File: config.mk
export PLATFORM = ihp-sg13g2
export DESIGN_NAME = instr_encoder
export DESIGN_NICKNAME = d
export VERILOG_FILES = /design/src/rtl/instr_encoder.sv
export SDC_FILE = /design/constraint.sdc
export NUM_CORES = 1
export LEC_CHECK = 0
export CAP_MARGIN = 20
export CORE_MARGIN = 20
export CORE_UTILIZATION = 50
export DETAILED_ROUTE_END_ITERATION = 10
export DONT_BUFFER_PORTS = 1
export PLACE_DENSITY = 0.71
export SLEW_MARGIN = 10
export SYNTH_ARGS = -nofsm -noshare
export SYNTH_HDL_FRONTEND = slang
export SYNTH_SLANG_ARGS = --single-unit
File: constraint.sdc
create_clock -name clk -period 1.2 [get_ports clk]
set_input_delay 0 -clock clk [delete_from_list [all_inputs] [get_ports clk]]
set_output_delay 0 -clock clk [all_outputs]
set_load 0.03 [all_outputs]
File: src/rtl/instr_encoder.sv
// Encodes register/immediate requests into 32-bit words and streams them to
// instruction memory through a small FIFO at consecutive word addresses.
//   state   | meaning
//   S_IDLE  | waiting for start
//   S_LOAD  | accepting requests, writing buffered words
//   S_DRAIN | input closed, flushing the FIFO
//   S_DONE  | one-cycle completion pulse
module instr_encoder #(
  parameter int ADDR_W     = 6,
  parameter int FIFO_DEPTH = 4
) (
  input  logic              clk,
  input  logic              reset,
  input  logic              start,
  input  logic [ADDR_W-1:0] base_addr,
  input  logic              finish,
  input  logic              in_valid,
  output logic              in_ready,
  input  logic [3:0]        in_op,
  input  logic [4:0]        in_rs,
  input  logic [4:0]        in_rt,
  input  logic [4:0]        in_rd,
  input  logic [15:0]       in_imm,
  output logic              wr_valid,
  input  logic              wr_ready,
  output logic [ADDR_W-1:0] wr_addr,
  output logic [31:0]       wr_data,
  output logic [ADDR_W:0]   word_cnt,
  output logic              err_illegal,
  output logic              done
);

  localparam int PTR_W = $clog2(FIFO_DEPTH);
  localparam logic [ADDR_W:0] CNT_MAX = {1'b1, {ADDR_W{1'b0}}};

  typedef enum logic [1:0] {S_IDLE, S_LOAD, S_DRAIN, S_DONE} state_t;

  state_t            state, state_nxt;
  logic [31:0]       mem [FIFO_DEPTH];
  logic [PTR_W-1:0]  rd_ptr, wr_ptr;
  logic [PTR_W:0]    count;
  logic              fifo_empty, fifo_full;
  logic              legal, accept, push, pop;
  logic [31:0]       enc;

  assign fifo_empty = (count == '0);
  assign fifo_full  = (count == (PTR_W+1)'(FIFO_DEPTH));
  assign in_ready   = (state == S_LOAD) && !fifo_full;
  assign wr_valid   = !fifo_empty && ((state == S_LOAD) || (state == S_DRAIN));
  assign wr_data    = wr_valid ? mem[rd_ptr] : '0;
  assign done       = (state == S_DONE);
  assign accept     = in_valid && in_ready;
  assign push       = accept && legal;
  assign pop        = wr_valid && wr_ready;

  always_comb begin
    legal = 1'b1;
    enc   = '0;
    case (in_op)
      4'd0: enc = {6'b000000, in_rs, in_rt, in_rd, 5'b00000, 6'b100000};
      4'd1: enc = {6'b000000, in_rs, in_rt, in_rd, 5'b00000, 6'b100010};
      4'd2: enc = {6'b000000, in_rs, in_rt, in_rd, 5'b00000, 6'b100100};
      4'd3: enc = {6'b000000, in_rs, in_rt, in_rd, 5'b00000, 6'b100101};
      4'd4: enc = {6'b000000, in_rs, in_rt, in_rd, 5'b00000, 6'b101010};
      4'd5: enc = {6'b100011, in_rs, in_rt, in_imm};
      4'd6: enc = {6'b101011, in_rs, in_rt, in_imm};
      4'd7: enc = {6'b001000, in_rs, in_rt, in_imm};
      4'd8: enc = {6'b000100, in_rs, in_rt, in_imm};
      default: legal = 1'b0;
    endcase
  end

  always_comb begin
    state_nxt = state;
    case (state)
      S_IDLE:  if (start) state_nxt = S_LOAD;
      S_LOAD:  if (finish) state_nxt = S_DRAIN;
      S_DRAIN: if (fifo_empty) state_nxt = S_DONE;
      S_DONE:  state_nxt = S_IDLE;
      default: state_nxt = S_IDLE;
    endcase
  end

  // Storage needs no reset: only entries between the pointers are ever read.
  always_ff @(posedge clk) begin
    if (push) mem[wr_ptr] <= enc;
  end

  always_ff @(posedge clk) begin
    if (reset) begin
      state       <= S_IDLE;
      rd_ptr      <= '0;
      wr_ptr      <= '0;
      count       <= '0;
      wr_addr     <= '0;
      word_cnt    <= '0;
      err_illegal <= 1'b0;
    end else begin
      state <= state_nxt;
      if (push) wr_ptr <= wr_ptr + PTR_W'(1);
      if (pop)  rd_ptr <= rd_ptr + PTR_W'(1);
      if (push && !pop)      count <= count + (PTR_W+1)'(1);
      else if (pop && !push) count <= count - (PTR_W+1)'(1);
      if (state == S_IDLE && start) begin
        wr_addr     <= base_addr;
        word_cnt    <= '0;
        err_illegal <= 1'b0;
      end else begin
        if (pop) begin
          wr_addr <= wr_addr + ADDR_W'(1);
          if (word_cnt != CNT_MAX) word_cnt <= word_cnt + (ADDR_W+1)'(1);
        end
        if (accept && !legal) err_illegal <= 1'b1;
      end
    end
  end

endmodule

### Word-level counts from Yosys, hierarchy flattened

Memories as Yosys holds them, arrays and structs flattened. A register that Yosys moved wholly into a read port is not among the register bits.
Index checks and enable logic that the tools add are counted.

| word-level totals | value |
|---|---|
| RAM bits | 128 |
| flip-flop bits (word level) | 23 |
| input port bits | 47 |
| logic and storage cells | 69 |
| output and inout port bits | 49 |
| memories kept | 1 |

| operators by class | value |
|---|---|
| equal/unequal tests | 16 |
| add/subtract/negate cells | 6 |
| multiplexer cells | 15 |
| reduce and logical (&&, ||, !) cells | 24 |

Memories:

| memory | words | width | rd ports | clocked after Yosys merged registers in | write ports | RTL line | text |
|---|---|---|---|---|---|---|---|
| mem | 4 | 32 | 1 | 1 | 1 | 39 | `logic [31:0] mem [FIFO_DEPTH];` |

Operators with widths:

| kind | count |
|---|---|
| case mux 32 bit (9 select lines) | 1 |
| 2-to-1 mux 32 bit | 1 |
| equality test 4 x 3 -> 1 bit (second input constant) | 4 |
| 2-to-1 mux 6 bit | 2 |
| 2-to-1 mux 2 bit | 5 |
| logical AND 1 bit | 9 |
| OR reduction 9 bit | 1 |
| equality test 4 x 2 -> 1 bit (second input constant) | 2 |
| case mux 2 bit (4 select lines) | 1 |
| adder 7 x 1 -> 7 bit (second input constant) | 1 |
| != test 7 bit (second input constant) | 1 |
| adder 6 x 1 -> 6 bit (second input constant) | 1 |
| 2-to-1 mux 3 bit | 2 |
| != test 2 bit (second input constant) | 3 |
| logical NOT 1 bit | 5 |
| adder 2 x 1 -> 2 bit (second input constant) | 2 |
| equality test 2 bit (second input constant) | 2 |
| equality test 4 x 1 -> 1 bit (second input constant) | 1 |
| equality test 4 bit (second input constant) | 1 |
| logical NOT 4 bit | 1 |
| nonzero test 2 bit | 2 |
| adder 3 x 1 -> 3 bit (second input constant) | 1 |
| equality test 3 bit (second input constant) | 1 |
| logical NOT 3 bit | 1 |
| other kinds (8) | 10 |

### Depth between registers and ports, before layout

Gate-level depths: netlist (run 1).

| depth | value |
|---|---|
| depth after elaboration | 9 |
| depth in mapped cells | 10 |
| mapped depth without buffers | 5 |

### Worst setup path after synthesis (run 1)

No wires, ideal clock.

| timing path | value |
|---|---|
| path kind | flip-flop to output port |
| start point | reg (tool-made name) |
| end point | out wr_data[27] |
| required time | 1200 ps |
| stages on the path, launching flop included | 7 |
| setup slack | -64 ps |
| path buffers | 4 |
| arrival time | 1264 ps |
| cell sequence | dfrbpq_1 > buf_1 > buf_2 > buf_2 > mux4_1 > and2_1 > buf_1 |

RTL lines:

| item | RTL line | text |
|---|---|---|
| end: declaration | 27 | `output logic [31:0] wr_data,` |

### Worst setup path in the final report (run 1)

| timing path | value |
|---|---|
| start point | in in_op[3] |
| end point | mem mem[0][8] |

| on the way | value |
|---|---|
| cells in the longest elaborated chain, start to end | 6 |
| elaborated cells on any way between the ends | 15 |
| classes of those cells | 8 x eq/ne; 4 x mux; 3 x reduce/logical |

Ends and longest elaborated chain:

| item | RTL line | text |
|---|---|---|
| start: declaration | 19 | `input logic [3:0] in_op,` |
| equality test 4 bit (tied with other cells) | 59 | `case (in_op)` |
| OR reduction 9 bit (no line) | - |  |
| 2-to-1 mux 1 bit | 59 |  |
| logical AND 1 bit | 53 | `assign push = accept && legal;` |
| 2-to-1 mux 1 bit | 86 | `if (push) mem[wr_ptr] <= enc;` |
| 2-to-1 mux 1 bit (not written as such) | 86 |  |
| end: declaration | 39 |  |

Parallel ways exist; a longest one is shown, timed or not.

==> metrics.cfg, run 1 <==
[outcome]
run_status = complete, but fails checks
failed_checks = max-fanout violations, negative setup slack

[sta]
setup_ws_ps = -108
max_slew_margin = 0.866
maxSlewViolCount = 0
clock.fmax_ghz = 0.764
fin_setup_tns_ps = -5980
timing.hold.ws_ps = 6.01
skew_ps = 5.49
period_share = 1.09
finalSetupViolations = 114
rsz0062_at_grt = true
tightest_slew_ps = 336
min_period_ps = 1310
finalHoldViolCount = 0
drv_fanout = 1

[route]
drt_wl_total_um = 30400
wl_per_cell_um = 30.6
postRouteAntennaNets = 0
routed_via_density = 6.10
vias = 6065
drcViolationCount = 0
drt-initial-drc-count = 448
firstDrtPassIters = 5

[synth]
netlist_area_mm2 = 0.0127
synth-xor-area-share = 0.0182
netlist_instances = 684
ys_warn_count = 1
ys_ff_latch = 141
synth_area_leaders = dfrbpq_1 54%, nand2_1 8.8%, mux4_1 8.7%, o21ai_1 8.5%, buf_8 2.8%
yosysSeqAreaShare = 0.542
synth_comb_area_leader = simple AND/OR/NAND/NOR gates
syn_area_per_cell_um2 = 18.6
synth.distinct_cells = 29
post_synth_and_or_nand_nor_area_fraction = 0.167
synth_compound_area_frac = 0.115
synthMuxAreaShare = 0.0952
synth.top_cell.area_share = 0.542
synth_top_area_cell = dfrbpq_1

[placed_design]
routabilityCongestion = 0.540
hpwl_um = 18500
portBuffers = 0
placed_cells = 848

[cts]
clk_pin_slew_ps = 30
numCtsBuffers = 49
clockBufferDepth = 3
clk_latency_ps = 370
tritoncts = done
htreeDepth = 5
cts_root_buf = buf_8
clock-sinks = 141

[setup_path]
arrival_ps = 1530
regToRegStartpoint = state[1]$_SDFFE_PP0P_
endpoint_kind = flop
critPathLaunch = in_op[3]
cp_max_fo = 8
max_stage_delay_ps = 350
critPathKind = in2reg
crit_path_top_delay_cell = dlygate4sd3_1
start_kind = input port
crit_chain = dlygate4sd3_1 -> buf_1 -> buf_2 -> nor2b_1 -> and2_1 -> a21o_2 -> nand2_1 -> o21ai_1
required_ps = 1420

[cells_and_area]
postLayoutCoreUtil = 0.732
drive_gt1_frac = 0.210
final-instance-count-excl-fill = 995
num_antenna_cells = 0
final_common_cell = tiehi
nNetsFinal = 1031
mostFrequentLayoutCells = 141 x tiehi, 137 x dfrbpq_1, 125 x nand2_1, 120 x o21ai_1, 68 x buf_8
areaGrowthSynthToFinish_pct = 41.7

[pwr]
leakage_nw = 603
ir_drop_mv = 8.76
pwr_density_cell_mw_per_mm2 = 763

[grt]
overflow = 0
antenna_found_initial = 0
track_usage = 0.0917
grt_max_degree = 17
grt_pass1_wl_um = 41400
grt_pass1_vias = 5797

[die]
design.die.area_mm2 = 0.0399
rows = 41
die_x_um = 200
n_tap_cell = 0
start_util = 0.516
core-area_mm2 = 0.0247
fp.dieH_um = 200
ios = 96

[hold_path]
hold_class = in2reg
min_from = in_imm[15]

[job]
max-cap-violations = 0

power breakdown:
group          internal, mW  switching (mW)
Sequential             6.82           0.155
Clock                  3.98            1.75
Combinational         0.557           0.526
flip-flops by register name, indices dropped and copies added (netlist names), named ones only:
signal / flops
count: 3
rd_ptr: 2
wr_ptr: 2
state: 2
mem: 116
wr_addr: 6
err_illegal: 1
word_cnt: 7
Yosys cell counts:
library cell  number
o21ai_1          120
xnor2_1            7
nor2b_1            4
buf_2             20
a21o_1             4
nand2_1          154
a21oi_1           26
mux4_1            29
buf_1             20
nor3_1             5
buf_4              5
tiehi              1
or3_1              2
nand4_1            4
nand2b_1           6
nor4_1             3
xor2_1             9
nor2_1            27
tielo              1
nand3_1           16
nand3b_1           5
dfrbpq_1         141
or2_1              3
and2_1            37
a22oi_1            3
buf_8             15
mux2_1             6
a221oi_1           4
inv_1              7
metal layers:
metal	GRT usage	wire length (µm)
Metal2	0.245	17100
Metal3	0.131	11600
Metal4	0.00427	1750
Metal5	0	3
worst paths after layout:
path                            endpoint  slack (ps)  cells past startpoint
setup / recovery     mem[0][8]$_DFFE_PP_        -110                      8
hold / removal      mem[3][15]$_DFFE_PP_           6                      4
setup reg to reg  wr_ptr[0]$_SDFFE_PP0P_         -80                     11
hold reg to reg     mem[0][22]$_DFFE_PP_         290                      2
layout make-up:
class                      instances  area, µm²
timing repair buffer             169       3240
tie                              142       1030
sequential                       141       6910
clock buffer                      49       1500
fill                             927       6630
multi-input combinational        474       5270
inverter                           7       38.1
clock inverter                    13       70.8
worst max-delay path: cells and delay by family:
family	cells	cell delay, ps
AO/OA/AOI/OAI	2	330
buffers and inverters	3	690
AND/OR/NAND/NOR	3	520
through the flow:
| stage | setup WS (ps) | power [mW] | area (µm²) |
|---|---|---|---|
| 6_report | -108 | 13.8 | 18100 |
| 5_1_grt | -184 | 14.2 | 18100 |
| 4_1_cts | -125 | 13.6 | 16900 |
| 3_5_place_dp | -92.4 | 7.76 | 13900 |
| 3_3_place_gp | -25.2 | 7.72 | 13900 |
| 2_1_floorplan | 4.68 | 7.59 | 13800 |
logic make-up after synthesis:
kind of cell | Yosys count
AO/OA/AOI/OAI | 157
XOR/XNOR | 16
buffers and inverters | 67
flip-flops | 141
multiplexers | 35
other | 2
AND/OR/NAND/NOR | 266
what timing repair did:
item                                   4_1_cts  5_1_grt
setup endpoints to repair                  116      165
hold buffers                                46        1
resized for setup                           91      130
endpoints found under the hold margin      139        1
setup buffers                               22       20
pin swaps                                   24       38
No activity file was read; power rests on OpenSTA's default activity.
==> inputs of run 2 (changes only) <==
--- a/config.mk
+++ b/config.mk
@@ -13,2 +13,3 @@
 export PLACE_DENSITY = 0.71
+export SKIP_CTS_REPAIR_TIMING = 1
 export SLEW_MARGIN = 10
==> constraint.sdc (replaced) <==
create_clock -name clk -period 1.2 [get_ports clk]
set_input_delay 0.36 -clock clk [delete_from_list [all_inputs] [get_ports clk]]
set_output_delay 0.36 -clock clk [all_outputs]
set_load 0.03 [all_outputs]
==> metrics.cfg, run 2 (synthesized netlist as in run 1, its figures left out) <==
[sta]
skew_ps = 9.23  ; was 5.49 ps
clock.fmax_ghz = 0.654  ; was 0.764 GHz
finalHoldViolCount = 0  ; unchanged
timing.hold.ws_ps = 40.7  ; was 6.01 ps
min_period_ps = 1530  ; was 1310 ps
fin_setup_tns_ps = -20980  ; was -5980 ps
period_share = 1.27  ; was 1.09
setup_ws_ps = -329  ; was -108 ps
drv_fanout = 1  ; unchanged
maxSlewViolCount = 0  ; unchanged
max_slew_margin = 0.893  ; was 0.866
tightest_slew_ps = 267  ; was 336 ps
rsz0062_at_grt = true  ; unchanged
finalSetupViolations = 149  ; was 114

[route]
wl_per_cell_um = 28.2  ; was 30.6 µm
vias = 5592  ; was 6,065
postRouteAntennaNets = 0  ; unchanged
drt-initial-drc-count = 224  ; was 448
drt_wl_total_um = 27100  ; was 30,400 µm
routed_via_density = 5.83  ; was 6.10
drcViolationCount = 0  ; unchanged
firstDrtPassIters = 4  ; was 5

[cells_and_area]
final_common_cell = tiehi  ; unchanged
postLayoutCoreUtil = 0.714  ; was 0.732
num_antenna_cells = 0  ; unchanged
nNetsFinal = 995  ; was 1,031
largest_reg_flops = 116  ; unchanged
register_area_mm2 = 0.00691  ; about the same
fillers = 1037  ; was 927
drive_gt1_frac = 0.233  ; was 0.210
regMostFlops = mem  ; unchanged
multi_input_area_mm2 = 0.00527  ; unchanged
mostFrequentLayoutCells = 141 x tiehi, 138 x dfrbpq_1, 120 x o21ai_1, 116 x nand2_1, 76 x buf_8  ; was 141 x tiehi, 137 x dfrbpq_1, 125 x nand2_1, 120 x o21ai_1, 68 x buf_8
areaGrowthSynthToFinish_pct = 38.4  ; was 41.7%
final_cell_area_mm2 = 0.0176  ; was 0.0181 mm²
top_regs = mem (116), word_cnt (7), wr_addr (6)  ; unchanged

[cts]
tritoncts = done  ; unchanged
cts_root_buf = buf_8  ; unchanged
htreeDepth = 5  ; unchanged
numCtsBuffers = 49  ; unchanged
clockBufferDepth = 3  ; unchanged
clk_pin_slew_ps = 30  ; about the same
clk_latency_ps = 380  ; was 370 ps
clock-sinks = 141  ; unchanged

[die]
fp.dieH_um = 200  ; unchanged
core-area_mm2 = 0.0247  ; unchanged
n_tap_cell = 0  ; unchanged
die_x_um = 200  ; unchanged
design.die.area_mm2 = 0.0399  ; unchanged
ios = 96  ; unchanged
start_util = 0.516  ; unchanged
rows = 41  ; unchanged

[setup_path]
max_stage_delay_ps = 250  ; was 350 ps
start_kind = flop  ; was input port
cp_max_fo = 8  ; unchanged
arrival_ps = 1170  ; was 1530 ps
crit_path_top_delay_cell = mux4_1  ; was dlygate4sd3_1
critPathKind = reg2out  ; was in2reg
required_ps = 840  ; was 1420 ps
endpoint_kind = output pin  ; was flop
crit_chain = buf_16 -> buf_8 -> mux4_1 -> and2_2  ; was dlygate4sd3_1 -> buf_1 -> buf_2 -> nor2b_1 -> and2_1 -> a21o_2 -> nand2_1 -> o21ai_1

[placed_design]
placed_area_mm2 = 0.0146  ; was 0.0139 mm²
hpwl_um = 19200  ; was 18,500 µm
portBuffers = 0  ; unchanged
routabilityCongestion = 0.535  ; was 0.540

[grt]
grt_max_degree = 20  ; was 17
antenna_found_initial = 0  ; unchanged
track_usage = 0.0843  ; was 0.0917
grt_pass1_vias = 5565  ; was 5,797
grt_pass1_wl_um = 38200  ; was 41,400 µm
overflow = 0  ; unchanged

[pwr]
leakage_nw = 606  ; was 603 nW
fin_total_pwr_mw = 13.6  ; was 13.8 mW
pwr_density_cell_mw_per_mm2 = 771  ; was 763 mW/mm²
ir_drop_mv = 10.4  ; was 8.76 mV

[outcome]
run_status = complete, but fails checks  ; unchanged
failed_checks = max-fanout violations, negative setup slack  ; unchanged

[job]
max-cap-violations = 0  ; unchanged

[hold_path]
hold_class = in2reg  ; unchanged

==> run 2: cell types whose count changed in the layout (fill, tap and decap cells not counted), moves of 2 or more <==
cell           before  now
dlygate4sd3_1      46    0
buf_8              68   76
nand2_2            29   38
nor3_1              1    3
buf_16             41   44
nand2_1           125  116
nor3_2              4    2
==> run 2: final cells by class <==
class	count	area share
clock inverter	13	0.00401
sequential	141	0.392
tie	142	0.0584
inverter	7	0.00216
multi-input combinational	474	0.299
timing repair buffer	133	0.160
clock buffer	49	0.0853
==> run 2: path summary, 6_finish.rpt <==
| kind | start | endpoint | slack, ps | depth (start not counted) |
|---|---|---|---|---|
| setup / recovery | flop | wr_data[17] | -330 | 4 |
| setup reg to reg | state[0]$_SDFFE_PP0P_ | mem[1][17]$_DFFE_PP_ | -160 | 8 |
| hold reg to reg | mem[0][18]$_DFFE_PP_ | mem[0][18]$_DFFE_PP_ | 280 | 2 |
| hold / removal | reset | state[1]$_SDFFE_PP0P_ | 40 | 1 |
==> run 2: power by group <==
| part | internal, mW | switching, mW |
|---|---|---|
| clock | 3.98 | 1.72 |
| combinational | 0.483 | 0.459 |
| sequential | 6.82 | 0.132 |
==> run 2: worst max-delay path, delay by kind of cell, from the launching register on <==
family / cells / cell delay [ps]
DFF: 1 / 220
buffers and inverters: 2 / 190
muxes: 1 / 250
and+or+nand+nor: 1 / 140
==> run 2: metrics by stage <==
stage / cells / setup slack (ps)
after detailed placement: 880 / -272
after CTS: 942 / -465
final: 959 / -329
after global placement: 880 / -224
after floorplan: 824 / -214
after global routing: 959 / -405
==> run 2: routing by layer <==
metal / vias up / share of wire / GRT usage / wire (µm)
Metal2: 2579 / 0.56 / 0.212 / 15200
Metal1: 2881 / - / - / -
Metal4: 2 / 0.026 / 0.000674 / 712
Metal3: 130 / 0.41 / 0.133 / 11200
Metal5: - / 0.00037 / 0 / 10
==> inputs of run 3 (changes only) <==
- CORE_ASPECT_RATIO: unset -> 1.4
==> metrics.cfg, run 3 (synthesized netlist as in run 1, its figures left out) <==
[outcome]
run_status = complete, but fails checks  ; unchanged
failed_checks = max-fanout violations, negative setup slack  ; unchanged

[route]
vias = 5979  ; was 5,592
firstDrtPassIters = 4  ; unchanged
drt-initial-drc-count = 350  ; was 224
wl_per_cell_um = 32.0  ; was 28.2 µm
drt_wl_total_um = 30400  ; was 27,100 µm
drcViolationCount = 0  ; unchanged
postRouteAntennaNets = 0  ; unchanged
routed_via_density = 6.29  ; was 5.83

[grt]
overflow = 0  ; unchanged
grt_max_degree = 20  ; unchanged
track_usage = 0.0870  ; was 0.0843
grt_pass1_wl_um = 39300  ; was 38,200 µm
grt_pass1_vias = 5630  ; was 5,565
antenna_found_initial = 0  ; unchanged

[die]
die_x_um = 175  ; was 200 µm
n_tap_cell = 0  ; unchanged
ios = 96  ; unchanged
core-area_mm2 = 0.0249  ; was 0.0247 mm²
start_util = 0.512  ; was 0.516
design.die.area_mm2 = 0.0401  ; was 0.0399 mm²
fp.dieH_um = 229  ; was 200 µm
rows = 49  ; was 41

[cells_and_area]
largest_reg_flops = 116  ; unchanged
regMostFlops = mem  ; unchanged
top_regs = mem (116), word_cnt (7), wr_addr (6)  ; unchanged
fillers = 922  ; was 1,037
final_common_cell = tiehi  ; unchanged
mostFrequentLayoutCells = 141 x tiehi, 138 x dfrbpq_1, 120 x o21ai_1, 108 x nand2_1, 64 x buf_16  ; was 141 x tiehi, 138 x dfrbpq_1, 120 x o21ai_1, 116 x nand2_1, 76 x buf_8
areaGrowthSynthToFinish_pct = 42.1  ; was 38.4%
nNetsFinal = 987  ; was 995
final_cell_area_mm2 = 0.0181  ; was 0.0176 mm²
num_antenna_cells = 0  ; unchanged
drive_gt1_frac = 0.242  ; was 0.233

[sta]
timing.hold.ws_ps = 42.5  ; was 40.7 ps
clock.fmax_ghz = 0.650  ; was 0.654 GHz
period_share = 1.28  ; was 1.27
maxSlewViolCount = 0  ; unchanged
tightest_slew_ps = 290  ; was 267 ps
min_period_ps = 1540  ; was 1530 ps
fin_setup_tns_ps = -32160  ; was -20,980 ps
finalSetupViolations = 153  ; was 149
skew_ps = 15.3  ; was 9.23 ps
finalHoldViolCount = 0  ; unchanged
max_slew_margin = 0.884  ; was 0.893
drv_fanout = 1  ; unchanged
rsz0062_at_grt = true  ; unchanged
setup_ws_ps = -339  ; was -329 ps

[cts]
numCtsBuffers = 49  ; unchanged
clk_pin_slew_ps = 30  ; about the same
clock-sinks = 141  ; unchanged
htreeDepth = 5  ; unchanged
tritoncts = done  ; unchanged
clk_latency_ps = 380  ; about the same
cts_root_buf = buf_8  ; unchanged
clockBufferDepth = 3  ; unchanged

[setup_path]
critPathKind = reg2out  ; unchanged
ff2ff_path_depth = 11  ; was 8
cp_max_fo = 8  ; unchanged
arrival_ps = 1180  ; was 1170 ps
required_ps = 840  ; about the same
endpoint_kind = output pin  ; unchanged
r2r_slack_ps = -310  ; was -160 ps
start_kind = flop  ; unchanged
regToRegStartpoint = state[0]$_SDFFE_PP0P_  ; unchanged
r2r-end = mem[2][8]$_DFFE_PP_  ; was mem[1][17]$_DFFE_PP_

[pwr]
pwr_density_cell_mw_per_mm2 = 757  ; was 771 mW/mm²
ir_drop_mv = 28.2  ; was 10.4 mV
leakage_nw = 619  ; was 606 nW

[placed_design]
routabilityCongestion = 0.525  ; was 0.535
portBuffers = 0  ; unchanged
hpwl_um = 19500  ; was 19,200 µm
placed_area_mm2 = 0.0145  ; was 0.0146 mm²

[hold_path]
min_from = reset  ; unchanged
hold_class = in2reg  ; unchanged
hold_depth = 1  ; unchanged
whs_endpoint = wr_ptr[1]$_SDFFE_PP0P_  ; was state[1]$_SDFFE_PP0P_

[job]
max-cap-violations = 0  ; unchanged

## run 3: cell count changes in the layout (fill, tap and decap cells not counted)
cell and delta:
nor4_2 +1, buf_2 -4, buf_1 -6, buf_16 +20
buf_4 -4, buf_8 -14, nand2_1 -8, nor4_1 -1
nand2_2 +8
## run 3: how the worst max path moves through the flow
stage | slack, ps | endpoint | start | cells after the start
finish | -340 | wr_data[26] | state[0]$_SDFFE_PP0P_ | 5
global route | -440 | wr_data[19] | state[0]$_SDFFE_PP0P_ | 5
CTS | -470 | wr_data[18] | state[0]$_SDFFE_PP0P_ | 5
detailed placement | -270 | mem[1][1]$_DFFE_PP_ | in_op[2] | 7
global placement | -190 | mem[2][10]$_DFFE_PP_ | in_op[2] | 7
floorplan | -210 | mem[1][1]$_DFFE_PP_ | in_op[2] | 9
## run 3: area by class of cell
cell class / count / area, µm² / area share
Inverter: 7 / 38.1 / 0.00210
Multi-Input combinational cell: 474 / 5310 / 0.293
Clock buffer: 49 / 1500 / 0.0830
Tie cell: 142 / 1030 / 0.0569
Clock inverter: 13 / 70.8 / 0.00391
Timing Repair Buffer: 125 / 3260 / 0.180
Sequential cell: 141 / 6910 / 0.382
## run 3: through the flow
| step | util | cells | total power, mW | worst slack (ps) |
|---|---|---|---|---|
| CTS | 0.646 | 936 | 13.5 | -466 |
| floorplan | - | 824 | 7.63 | -214 |
| global placement | 0.583 | 874 | 7.77 | -195 |
| detailed placement | 0.583 | 874 | 7.81 | -273 |
| global route | 0.728 | 951 | 14.1 | -436 |
| finish | 0.728 | 951 | 13.7 | -339 |
## run 3: critical path, stage by stage, from the launching register on
cell and delay (ps):
dfrbpq_2 190, xnor2_1 120, nor2_2 130, buf_8 130, and2_2 130, buf_16 90
## run 3: routing by layer
metal   vias to the layer above  GRT usage  routed length (µm)
Metal1                     2882          -                   -
Metal2                     2837      0.243               17000
Metal3                      257      0.119               11200
Metal4                        3    0.00229                2150
Metal5                        -          0                  11
## run 3: power by group
part	internal (mW)	switching [mW]
clock	3.98	1.78
sequential	6.82	0.147
combinational	0.488	0.496
total	11.3	2.42
